$ cat config.mk
export PLATFORM = ihp-sg13g2
export DESIGN_NAME = adc_avg_decimator
export DESIGN_NICKNAME = d
export VERILOG_FILES = /design/src/rtl/adc_pkg.sv /design/src/rtl/adc_result_holder.sv /design/src/rtl/adc_avg_decimator.sv
export SDC_FILE = /design/constraint.sdc
export NUM_CORES = 1
export LEC_CHECK = 0
export BUFFER_PORTS_ARGS = -buffer_cell sg13g2_buf_2
export CAP_MARGIN = 20
export CORE_MARGIN = 24
export CORE_UTILIZATION = 40
export DETAILED_ROUTE_END_ITERATION = 10
export GPL_TIMING_DRIVEN = 0
export PLACE_DENSITY = 0.56
export SLEW_MARGIN = 10
export SYNTH_ARGS = -nofsm -noshare
export SYNTH_HDL_FRONTEND = slang
export SYNTH_SLANG_ARGS = --single-unit
$ cat constraint.sdc
create_clock -name clk -period 2.15 [get_ports clk]
set_clock_uncertainty 0.2 [all_clocks]
set_input_delay 0.645 -clock clk [delete_from_list [all_inputs] [get_ports clk]]
set_output_delay 0.645 -clock clk [all_outputs]
set_load 0.02 [all_outputs]
$ cat src/rtl/adc_pkg.sv
// Shared ADC definitions: sample width common with the SPI master stage,
// default averaging depth and the decimator state encoding.
package adc_pkg;

  localparam int unsigned ADC_DATA_W     = 12;
  localparam int unsigned ADC_AVG_LOG2_N = 3;

  typedef enum logic {
    ST_IDLE  = 1'b0,
    ST_ACCUM = 1'b1
  } avg_state_e;

endpackage

$ cat src/rtl/adc_result_holder.sv
// Single-entry valid/ready output register. A load that arrives while the
// entry is full and not being consumed is dropped and reported on 'dropped'.
module adc_result_holder #(
  parameter int unsigned DATA_W = 12
) (
  input  logic              clk,
  input  logic              rst_n,
  input  logic              load,
  input  logic [DATA_W-1:0] load_data,
  input  logic              ready,
  output logic [DATA_W-1:0] data,
  output logic              valid,
  output logic              dropped
);

  logic accept_load;

  // The entry frees up in the same cycle it is consumed, so a load
  // coinciding with a handshake replaces the result without a bubble.
  assign accept_load = load && (!valid || ready);
  assign dropped     = load && valid && !ready;

  always_ff @(posedge clk or negedge rst_n) begin
    if (!rst_n) begin
      data  <= '0;
      valid <= 1'b0;
    end else if (accept_load) begin
      data  <= load_data;
      valid <= 1'b1;
    end else if (valid && ready) begin
      valid <= 1'b0;
    end
  end

endmodule

$ cat src/rtl/adc_avg_decimator.sv
// Boxcar decimator: averages non-overlapping windows of 2^LOG2_N ADC samples
// with round-half-up and hands each result to a valid/ready output register.
module adc_avg_decimator
  import adc_pkg::*;
#(
  parameter int unsigned DATA_W = ADC_DATA_W,
  parameter int unsigned LOG2_N = ADC_AVG_LOG2_N
) (
  input  logic              clk,
  input  logic              rst_n,
  input  logic              enable,
  input  logic [DATA_W-1:0] sample_data,
  input  logic              sample_valid,
  input  logic              clear_overrun,
  output logic [DATA_W-1:0] avg_data,
  output logic              avg_valid,
  input  logic              avg_ready,
  output logic              overrun,
  output logic [LOG2_N:0]   win_count
);

  localparam int unsigned ACC_W = DATA_W + LOG2_N;
  localparam int unsigned CNT_W = LOG2_N + 1;
  localparam int unsigned N     = 1 << LOG2_N;
  localparam logic [CNT_W-1:0] LAST  = CNT_W'(N - 1);
  localparam logic [ACC_W:0]   ROUND = (ACC_W + 1)'((1 << LOG2_N) >> 1);

  avg_state_e        state;
  logic [ACC_W-1:0]  acc;
  logic [CNT_W-1:0]  count;
  logic              accept;
  logic              win_done;
  logic [ACC_W:0]    sum_rnd;
  logic [DATA_W-1:0] result;
  logic              dropped;

  assign accept   = (state == ST_ACCUM) && enable && sample_valid;
  assign win_done = accept && (count == LAST);

  // The final sample is folded in combinationally so the result loads on the
  // same edge that restarts the window.
  assign sum_rnd = {1'b0, acc} + (ACC_W + 1)'(sample_data) + ROUND;
  assign result  = DATA_W'(sum_rnd >> LOG2_N);

  always_ff @(posedge clk or negedge rst_n) begin
    if (!rst_n) begin
      state <= ST_IDLE;
      acc   <= '0;
      count <= '0;
    end else begin
      case (state)
        ST_IDLE: begin
          acc   <= '0;
          count <= '0;
          if (enable) state <= ST_ACCUM;
        end
        ST_ACCUM: begin
          if (!enable) begin
            state <= ST_IDLE;
            acc   <= '0;
            count <= '0;
          end else if (sample_valid) begin
            if (count == LAST) begin
              acc   <= '0;
              count <= '0;
            end else begin
              acc   <= acc + ACC_W'(sample_data);
              count <= count + CNT_W'(1);
            end
          end
        end
      endcase
    end
  end

  adc_result_holder #(
    .DATA_W(DATA_W)
  ) u_holder (
    .clk      (clk),
    .rst_n    (rst_n),
    .load     (win_done),
    .load_data(result),
    .ready    (avg_ready),
    .data     (avg_data),
    .valid    (avg_valid),
    .dropped  (dropped)
  );

  // Setting takes priority over a simultaneous clear.
  always_ff @(posedge clk or negedge rst_n) begin
    if (!rst_n) begin
      overrun <= 1'b0;
    end else if (dropped) begin
      overrun <= 1'b1;
    end else if (clear_overrun) begin
      overrun <= 1'b0;
    end
  end

  assign win_count = count;

endmodule

Word level (Yosys, flattened, before mapping)
Cells that the tools add are included.

storage, ports and cells
  RAM bits = 0
  memory bits (read-only) = 0
  memories = 0
  word-level logic and storage cells = 38
  bits in latches = 0
  register bits after elaboration = 34
  output and inout bits = 18

operators by class
  magnitude comparators = 0
  shifts and indexed selects = 0
  equality and inequality tests = 2
  reduce and logical (&&, ||, !) cells = 12
  $add $sub $neg = 4
  multiply operators = 0
  multiplexer cells = 13
  bitwise gates (word level) = 1
  divide/modulo/power cells = 0

operators with widths
  cell                                                             count
  15-bit 2-to-1 mux                                                3
  15-bit by 12-bit adder with 15-bit output                        2
  15-bit one-hot mux with 2 select lines                           1
  15-bit by 3-bit adder with 15-bit output, second input constant  1
  4-bit 2-to-1 mux                                                 3
  4-bit one-hot mux with 2 select lines                            1
  1-bit logical AND                                                7
  1-bit 2-to-1 mux                                                 5
  4-bit by 1-bit adder with 4-bit output, second input constant    1
  4-bit by 3-bit == test with 1-bit output, second input constant  1
  2-bit nonzero test                                               2
  3-bit inequality test, second input constant                     1
  1-bit zero test                                                  2
  1-bit logical OR                                                 1
  1-bit NOT                                                        1

Depth between registers and ports, before layout
Gate-level depths: netlist of run 1.

  depth after elaboration = 6
  gate-level depth with buffers = 10
  mapped depth without buffers = 7

Modules after synthesis
Synthesis of run 1 repeated with hierarchy kept, for this count alone.

second synthesis, totals
  cell total of the unflattened synthesis = 433
  area total of the unflattened synthesis = 5642.5 um^2

by module, submodules not included
  module             area an instance (um^2)  cells an instance  times used
  adc_avg_decimator  4715.3                   402                1
  adc_result_holder  927.2                    31                 1

Worst setup path before layout of run 1
No wires, ideal clock.

  path type = input to register
  start point = input port sample_data[4]
  end point = register u_holder.data[7]
  required time = 1.818 ns
  data arrival time = 1.709 ns
  path buffers = 1
  path slack = 0.110 ns
  cell stages on the path = 8
  path through = buf_4 inv_1 nor3_1 nor4_1 nor4_1 o21ai_1 mux2_1 nand4_1

on the way
  word-level cells in the longest chain between the ends = 2

ends and longest elaborated chain
  element                                    RTL line                 source
  start: declaration                         adc_avg_decimator.sv:12  input logic [DATA_W-1:0] sample_data,
  15-bit by 12-bit adder with 15-bit output  adc_avg_decimator.sv:42  assign sum_rnd = {1'b0, acc} + (ACC_W + 1)'(sample_data) + ROUND;
  15-bit by 3-bit adder with 15-bit output   adc_avg_decimator.sv:42
  end signal: assignment                     adc_result_holder.sv:28  data <= load_data;
  end: declaration                           adc_result_holder.sv:11  output logic [DATA_W-1:0] data,

Every way passes these cells.
A chain may end at the register's enable or synchronous reset.

Worst setup path in the final report of run 1
  start point = input port sample_data[2]
  end point = register acc[11]

on the way
  word-level cells in the longest chain between the ends = 5

ends and longest elaborated chain
  element                                    RTL line                 source
  15-bit by 12-bit adder with 15-bit output  adc_avg_decimator.sv:67  acc <= acc + ACC_W'(sample_data);
  15-bit 2-to-1 mux                          adc_avg_decimator.sv:63  if (count == LAST) begin
  15-bit 2-to-1 mux                          adc_avg_decimator.sv:62  end else if (sample_valid) begin
  15-bit 2-to-1 mux                          adc_avg_decimator.sv:58  if (!enable) begin
  15-bit one-hot mux with 2 select lines     adc_avg_decimator.sv:51  case (state)
  end signal: assignment                     adc_avg_decimator.sv:67
  end: declaration                           adc_avg_decimator.sv:29  logic [ACC_W-1:0] acc;

Every way passes these cells. The select of a mux whose other input is x is not followed.

==> flow_metrics.tcl, run 1 <==
set metrics [dict create \
    grt_pass1_wl_um 23400 \
    status "completed" \
    clock_path_buffers 2 \
    power.internal_w 0.00114 \
    path_class "in2reg" \
    worst_pin_slew_ns 0.357 \
    start_util_pct 41.4 \
    grt_max_degree 9 \
    period_share_pct 96.1 \
    post-route-min-period_ns 2.07 \
    max_stage_delay_ns 0.20 \
    layout-drive-gt1-share_pct 13.4 \
    die_w_um 169 \
    final.setup.worst_slack_ns 0.0831 \
    placed_area_mm2 0.00637 \
    rsz0062_at_grt "false" \
    clock.fmax_mhz 484 \
    pre_cts_ws_ns -0.462 \
    rows 31 \
    cp_cell_sequence "buf_1 > buf_1 > a221oi_1 > buf_1 > or3_1 > buf_4 > nand3_1 > a21oi_1 > nor4_1 > or4_1" \
    drc 0 \
    avgSynthCellArea_um2 12.8 \
    synth.distinct_cells 32 \
    htree_levels 3 \
    dpl.cell_count 521 \
    maxSlewViolCount 0 \
    vias 3607 \
    holdCritStartpoint "u_holder.data[5]$_DFFE_PN0P_" \
    die-area_mm2 0.0286 \
    reg2regPathDepth 12 \
    layout.cells.non_filler 559 \
    clock-sinks 34 \
    cts_tree "built" \
    finalPower_w 0.00148 \
    ios 36 \
    slowest_stage "or4_1" \
    clk_latency_ns 0.22 \
    clkPwrFrac_pct 22.7 \
    grt_pass1_vias 3589 \
    synth_seq_cells 34 \
    switching_share_pct 23.0 \
    cp_max_fo 8 \
    diodes 0 \
    critPathMostFrequentCell "buf_1" \
    rr_endpoint "u_holder.data[9]$_DFFE_PN0P_" \
    cp-end-kind "flop" \
    via_per_inst 6.45 \
    cts.root.buffer_cell "buf_4" \
    antenna_left 0 \
    post_drt_wl_per_cell_um 26.6 \
    drv_fanout 0 \
    multi_input_area_mm2 0.00378 \
    hold_violations 0 \
    cts_buffers 9 \
    antenna_found_initial 0 \
    area_growth_pct 15.7 \
    syn-num-nets 477 \
    grt_usage_pct 7.10 \
    ff_latch_area_mm2 0.00167 \
    port_buffers 30 \
    r2r-start "acc[7]$_DFFE_PN0P_" \
    comb_power_share_pct 18.3 \
    syn_inst 459 \
    cp.arrival_ns 1.97 \
    pwr-share-seq_pct 59.0 \
    drtPass1Iterations 4 \
    p_sw_w 0.000340 \
    dp_hpwl_um 11700 \
    cellLeakagePower_nw 482 \
    core_region_area_mm2 0.0142 \
    netlist_area_mm2 0.00586 \
    hp-class "reg2reg" \
    dr.first_iter.drc_count 198 \
    hold_slack_ns 0.0850 \
    power.density_mw_per_mm2 218 \
    cp-startpoint "sample_data[2]" \
    yosysSeqAreaShare_pct 28.4 \
    nets 573 \
    globalRouteOverflowTotal 0 \
    final_common_cell "buf_1" \
    stdcell_area_mm2 0.00678 \
    synth.yosys.warnings 1 \
    clkSlewWorstSetupHoldPaths_ns 0.05 \
    required_ns 2.06 \
    relSlewSlack_pct 85.7 \
    r2r_slack_ns 0.21 \
    report.final.setup_viol 0 \
    final_cell_mix "buf_1 (69), nand2_1 (51), o21ai_1 (50)" \
    crit_path_end "acc[11]$_DFFE_PN0P_" \
    irDropWorstVdd_uv 4780 \
    postRouteWirelength_um 14900 \
    tap_cells 0 \
    start_kind "primary input" \
    fill_cells 913 \
    die_h_um 169 \
    routabilityCongestion 0.486 \
    drv_cap 0 \
]
-- worst min path at each step --
stage / cells past startpoint / slack, ns / to
after global placement: 2 / 0.07 / u_holder.data[2]$_DFFE_PN0P_
after floorplan: 2 / 0.09 / acc[1]$_DFFE_PN0P_
after global routing: 2 / 0.10 / u_holder.data[5]$_DFFE_PN0P_
after detailed placement: 2 / 0.08 / u_holder.data[5]$_DFFE_PN0P_
after CTS: 2 / 0.09 / u_holder.data[5]$_DFFE_PN0P_
final: 2 / 0.09 / u_holder.data[5]$_DFFE_PN0P_
-- routing by layer --
| metal | routed length (µm) | track usage (%) | up-vias |
|---|---|---|---|
| Metal1 | - | - | 1832 |
| Metal2 | 7060 | 16.3 | 1673 |
| Metal3 | 6940 | 12.2 | 98 |
| Metal4 | 795 | 0.377 | 4 |
| Metal5 | 86 | 0 | - |
-- per-stage QoR --
stage | util (%) | setup TNS, ns
3_3_place_gp | 43.3 | -5.66
3_5_place_dp | 44.9 | -8.06
6_report | 47.9 | 0
2_1_floorplan | - | 0
5_1_grt | 47.9 | 0
4_1_cts | 46.5 | 0
-- critical path, delay by kind of cell --
family          cells  cell delay [ns]
simple gates        4             0.51
compound gates      2             0.36
buf+inv             4             0.46
-- cells by family after synthesis --
family                 Yosys count  share of synthesized area [%]
XOR/XNOR                        30                           7.43
multiplexers                     7                           2.17
AND/OR/NAND/NOR                217                           33.7
flip-flops                      34                           28.4
AO/OA/AOI/OAI                  115                           20.3
buffers and inverters           56                           7.98
-- flip-flops by register name, indices dropped and copies added (netlist names) --
signal and flops:
acc 15, u_holder.data 12, win_count 4, overrun 1, state 1, u_holder.valid 1
-- synth_stat cells --
library cell | count | share of area (%)
dfrbpq_1 | 34 | 28
nor2b_1 | 4 | 0.62
xnor2_1 | 21 | 5.2
a21o_1 | 18 | 3.9
nand3_1 | 25 | 3.9
o21ai_1 | 50 | 7.7
nand2_1 | 52 | 6.4
or4_1 | 5 | 1.2
nand3b_1 | 5 | 1.1
or3_1 | 6 | 1.3
nand4_1 | 10 | 1.9
a221oi_1 | 14 | 3.5
nor2_1 | 34 | 4.2
or2_1 | 7 | 1.1
buf_4 | 3 | 0.74
and4_1 | 1 | 0.25
inv_1 | 17 | 1.6
nor4_1 | 13 | 2.4
mux2_1 | 7 | 2.2
nor3_1 | 17 | 2.6
nand2b_2 | 1 | 0.25
buf_8 | 4 | 1.6
a21oi_1 | 30 | 4.6
xor2_1 | 9 | 2.2
nor3_2 | 1 | 0.28
nand2b_1 | 10 | 1.5
a22oi_1 | 3 | 0.56
and2_1 | 15 | 2.3
nand2_2 | 1 | 0.19
and3_1 | 10 | 2.2
buf_1 | 29 | 3.6
buf_2 | 3 | 0.46
-- power groups by stage --
stage	Clock (W)	Combinational (W)	Sequential, W
floorplan	0	0.000170	0.000882
global placement	0	0.000233	0.000882
detailed placement	0	0.000249	0.000882
CTS	0.000350	0.000253	0.000870
global route	0.000381	0.000297	0.000870
finish	0.000335	0.000270	0.000871
-- final cells by class --
cell class                 instances  area share (%)
clock inverter                     6           0.481
inverter                          17            1.36
sequential                        34            24.6
buffer                            39            5.54
clock buffer                       9            1.93
timing repair buffer              85            10.4
multi-input combinational        369            55.8
-- timing repair --
item	in CTS	in global routing
setup buffers	5	18
setup endpoints to repair	19	22
pin swaps	2	10
hold buffers	0	0
resized for setup	4	12
Note: power is estimated with default switching activity, not from simulation.
==> run 2, diff against run 1 <==
Settings changed: ABC_AREA set to 0.
Clock period 2.15 ns to 2.6 ns, I/O delays scaled along.
==> run 2 against run 1 <==
  * Design area shrank 3.5%
  * Worst setup slack gained 0.036 ns
  * Register-to-register slack gained 0.19 ns
  * Sequential power shrank 17%
  * Sequential share of layout area grew 0.88 points
  * Sequential cell count is the same
  * Total power shrank 18%
==> flow_metrics.tcl, run 2 (same netlist as run 1, synthesis figures left out) <==
set metrics [dict create \
    clkSlewWorstSetupHoldPaths_ns 0.05 \
    rsz0062_at_grt "true" \
    crit_family "compound AO/OA/AOI/OAI gates" \
    placed_area_mm2 0.00637 \
    setup_tns_ns 0 \
    cp-end-kind "flop" \
    drtPass1Iterations 4 \
    port_buffers 30 \
    antenna_left 0 \
    worst_pin_slew_ns 0.458 \
    path_class "in2reg" \
    core_region_area_mm2 0.0142 \
    cp_max_fo 8 \
    max_stage_delay_ns 0.32 \
    final_cell_mix "buf_1 (61), nand2_1 (52), o21ai_1 (50)" \
    required_ns 2.50 \
    ios 36 \
    regMostFlops "acc" \
    relSlewSlack_pct 81.7 \
    die_w_um 169 \
    hp-class "reg2reg" \
    start_kind "primary input" \
    grt_usage_pct 7.08 \
    postCtsHoldBufs 0 \
    dr.first_iter.drc_count 192 \
    clk_latency_ns 0.23 \
    dpl.cell_count 521 \
    clock_path_buffers 2 \
    cp.arrival_ns 2.38 \
    tap_cells 0 \
    final_common_cell "buf_1" \
    status "completed" \
    die-area_mm2 0.0286 \
    critPathMostFrequentCell "o21ai_1" \
    rows 31 \
    dr_wl_metal3_um 7030 \
    stdcell_area_mm2 0.00655 \
    htree_levels 3 \
    area_growth_pct 11.7 \
    cts_buffers 9 \
    slowest_stage "a221oi_1" \
    via_per_inst 6.54 \
    die_h_um 169 \
    diodes 0 \
    cp_cell_sequence "buf_2 > buf_1 > buf_1 > xnor2_1 > o21ai_1 > o21ai_1 > a221oi_1 > o21ai_1 > mux2_1 > nand4_1" \
    routabilityCongestion 0.486 \
    grt_pass1_vias 3582 \
    clock.fmax_mhz 403 \
    crit_buf_inv 3 \
    dp_hpwl_um 11700 \
    wl_metal4_um 497 \
    drv_cap 0 \
    cts.root.buffer_cell "buf_4" \
    nets 550 \
    highest_layer "Metal4" \
    postRouteWirelength_um 14600 \
    grt_pass1_wl_um 23300 \
    antenna_found_initial 0 \
    irDropWorstVdd_uv 3280 \
    post-route-min-period_ns 2.48 \
    maxSlewViolCount 0 \
    layout.cells.non_filler 536 \
    layout-drive-gt1-share_pct 10.1 \
    clock-sinks 34 \
    wl_metal2_um 7120 \
    post_drt_wl_per_cell_um 27.3 \
    cellLeakagePower_nw 493 \
    period_share_pct 95.4 \
    r2r_slack_ns 0.40 \
    grt_max_degree 9 \
    finalPower_w 0.00121 \
    drc 0 \
    drv_fanout 0 \
    power.density_mw_per_mm2 185 \
    start_util_pct 41.4 \
    fill_cells 928 \
    report.final.setup_viol 0 \
    hold_violations 0 \
    vias 3508 \
    cts_tree "built" \
    largest_reg_flops 15 \
    globalRouteOverflowTotal 0 \
]
[run 2: area by class of cell]
type                       instances  area, µm²  area share, %
buffer                            39        376           5.74
multi-input combinational        369       3750           57.2
inverter                          17       92.5           1.41
timing repair buffer              62        504           7.70
clock inverter                     6       32.7          0.499
sequential                        34       1670           25.4
clock buffer                       9        131           2.00
[run 2: power breakdown]
| group | switching, W | internal [W] |
|---|---|---|
| Sequential | 0.00000343 | 0.000717 |
| Combinational | 0.000131 | 0.0000798 |
| Clock | 0.000145 | 0.000134 |
| Total | 0.000279 | 0.000930 |
[run 2: metrics by stage]
step                hold WS [ns]  worst slack [ns]  util, %
finish                    0.0841             0.119     46.2
global route               0.104           -0.0248     46.2
CTS                       0.0892             0.105     46.1
detailed placement        0.0778            -0.147     44.9
global placement          0.0723           -0.0460     43.3
floorplan                 0.0934             0.425        -
[run 2: worst reg2reg max path: cells and delay by family (launching register included)]
family	cells	stage delay, ns
DFF	1	0.19
AOI/OAI and AO/OA	3	0.62
muxes	2	0.36
and+or+nand+nor	1	0.10
buffers and inverters	2	0.24
xor gates and xnor gates	1	0.37
[run 2: worst paths after layout]
kind / startpoint / to / cells after the start
min: u_holder.data[5]$_DFFE_PN0P_ / u_holder.data[5]$_DFFE_PN0P_ / 2
max: sample_data[6] / u_holder.data[7]$_DFFE_PN0P_ / 10
max in group asynchronous: rst_n / win_count[1]$_DFFE_PN0P_ / 3
max reg2reg: acc[7]$_DFFE_PN0P_ / u_holder.data[7]$_DFFE_PN0P_ / 9
min in group asynchronous: rst_n / u_holder.data[9]$_DFFE_PN0P_ / 2
min reg2reg: u_holder.data[5]$_DFFE_PN0P_ / u_holder.data[5]$_DFFE_PN0P_ / 2
[run 2: metal layers]
layer	GRT usage [%]	vias up
Metal3	12.2	74
Metal1	-	1792
Metal2	16.2	1642
Metal4	0.377	0
Metal5	0	-
[run 2: repair_timing]
item                       in CTS  in global routing
setup buffers                   0                  0
setup endpoints to repair       0                 10
resized for setup               0                  2
==> run 3, diff against run 2 <==
Settings changed: CORE_UTILIZATION 40 to 65, PLACE_DENSITY 0.56 to 0.85.
==> run 3 against run 2 <==
  * Sequential power is essentially flat
  * Clock-buffer cell count is the same
  * First-iteration DRC count grew 79%
  * Clock power shrank 2%
  * Design area shrank 0.17%
  * Register-to-register slack gained 0.11 ns
  * Final cell count is the same
  * Largest power group unchanged
  * Combinational power shrank 2%
  * Non-clock buffer count is the same
  * Utilization grew 30 points
  * Sequential cell count is the same
  * Global-route usage grew 2.2 points
==> flow_metrics.tcl, run 3 (same netlist as run 1, synthesis figures left out) <==
set metrics [dict create \
    antenna_left 0 \
    hold_depth 2 \
    final_common_cell "buf_1" \
    final_cell_mix "buf_1 (61), nand2_1 (52), o21ai_1 (50)" \
    pre_cts_ws_ns -0.0679 \
    dp_hpwl_um 10700 \
    required_ns 2.49 \
    area_growth_pct 11.5 \
    die_w_um 143 \
    worst_pin_slew_ns 0.494 \
    stdcell_area_mm2 0.00654 \
    critPathMostFrequentCell "nor4_1" \
    cp_cell_sequence "buf_4 > buf_1 > inv_1 > nor3_1 > nor4_1 > nor4_1 > o21ai_1 > mux2_1 > nand4_1" \
    post_drt_wl_per_cell_um 25.1 \
    globalRouteOverflowTotal 0 \
    drv_fanout 0 \
    period_share_pct 94.5 \
    grt_max_degree 9 \
    start_kind "primary input" \
    ios 36 \
    post-route-min-period_ns 2.46 \
    placed_area_mm2 0.00637 \
    dr.first_iter.drc_count 344 \
    clock.fmax_mhz 407 \
    drtPass1Iterations 5 \
    grt_pass1_wl_um 21700 \
    drv_cap 0 \
    finalPower_w 0.00120 \
    max_stage_delay_ns 0.42 \
    postRouteWirelength_um 13400 \
    hp-class "reg2reg" \
    cp_num_cells 9 \
    cp_max_fo 8 \
    irDropWorstVdd_uv 1910 \
    via_per_inst 6.76 \
    postCtsHoldBufs 0 \
    die-area_mm2 0.0204 \
    status "completed" \
    die_h_um 143 \
    cp-end-kind "flop" \
    antenna_found_initial 0 \
    port_buffers 30 \
    diodes 0 \
    cellLeakagePower_nw 158 \
    maxSlewViolCount 0 \
    cts_buffers 9 \
    routabilityCongestion 0.490 \
    hold_violations 0 \
    cp.arrival_ns 2.35 \
    rows 24 \
    start_util_pct 68.4 \
    path_class "in2reg" \
    htree_levels 3 \
    grt_usage_pct 9.29 \
    report.final.setup_viol 0 \
    power.density_mw_per_mm2 184 \
    clock-sinks 34 \
    nets 550 \
    clkSlewWorstSetupHoldPaths_ns 0.04 \
    layout-drive-gt1-share_pct 9.89 \
    clock_path_buffers 2 \
    regMostFlops "acc" \
    rsz0062_at_grt "false" \
    grt_pass1_vias 3551 \
    crit_family "simple AND/OR/NAND/NOR gates" \
    crit_buf_inv 3 \
    slowest_stage "nor4_1" \
    cts_tree "built" \
    largest_reg_flops 15 \
    drc 0 \
    cts.root.buffer_cell "buf_4" \
    relSlewSlack_pct 80.3 \
    clk_latency_ns 0.23 \
    final.setup.worst_slack_ns 0.143 \
    core_region_area_mm2 0.00858 \
    reg2regPathDepth 9 \
    vias 3623 \
    tap_cells 0 \
]
## run 3: changes by cell type in the layout (fill, tap and decap cells not counted)
cell / previous run / this run
nor4_1: 12 / 13
nor4_2: 1 / 0
## run 3: power by group
part / switching, W / total (W) / internal (W)
logic: 0.000128 / 0.000207 / 0.0000797
clock network: 0.000140 / 0.000274 / 0.000134
registers: 0.00000379 / 0.000721 / 0.000717
total: 0.000271 / 0.00120 / 0.000930
## run 3: timing repair
item | in CTS | in global routing
endpoints found under the setup margin | 0 | 1
setup buffers | 0 | 0
resized for setup | 0 | 1
## run 3: layout make-up
cell class              instances  area, µm²
flip-flops and latches         34       1670
plain buffers                  39        376
repair buffers                 62        504
fillers                       427       2040
clock buffers                   9        131
multi-input cells             369       3740
clock inverters                 6       32.7
inverters                      17       92.5
## run 3: final timing paths
path	from	end	slack, ns
worst min-delay path	u_holder.data[4]$_DFFE_PN0P_	u_holder.data[4]$_DFFE_PN0P_	0.08
worst max register to register	acc[7]$_DFFE_PN0P_	u_holder.data[7]$_DFFE_PN0P_	0.51
worst min register to register	u_holder.data[4]$_DFFE_PN0P_	u_holder.data[4]$_DFFE_PN0P_	0.08
max in group asynchronous	rst_n	u_holder.data[4]$_DFFE_PN0P_	1.07
min in group asynchronous	rst_n	win_count[3]$_DFFE_PN0P_	0.73
worst max-delay path	sample_data[4]	u_holder.data[7]$_DFFE_PN0P_	0.14
## run 3: metrics by stage
stage	instances	setup TNS (ns)	utilization [%]	hold WS (ns)
after floorplan	459	0	-	0.0934
after global placement	489	0	71.5	0.0700
after detailed placement	521	-0.418	74.2	0.0759
after CTS	536	0	76.1	0.0872
after global routing	536	0	76.2	0.101
final	536	0	76.2	0.0839
## run 3: worst register-to-register path, stage by stage (launching register included)
cell and delay (ns):
dfrbpq_1 0.19, buf_8 0.07, buf_1 0.16, xnor2_1 0.33, mux2_1 0.19, o21ai_1 0.06, a221oi_1 0.27, o21ai_1 0.20
mux2_1 0.18, nand4_1 0.11
## run 3: metal layers
metal / vias up / track usage, % / routed length, µm
Metal2: 1639 / 23.3 / 6300
Metal5: - / 0.161 / 180
Metal1: 1795 / - / -
Metal3: 175 / 14.4 / 6000
Metal4: 14 / 0.391 / 957
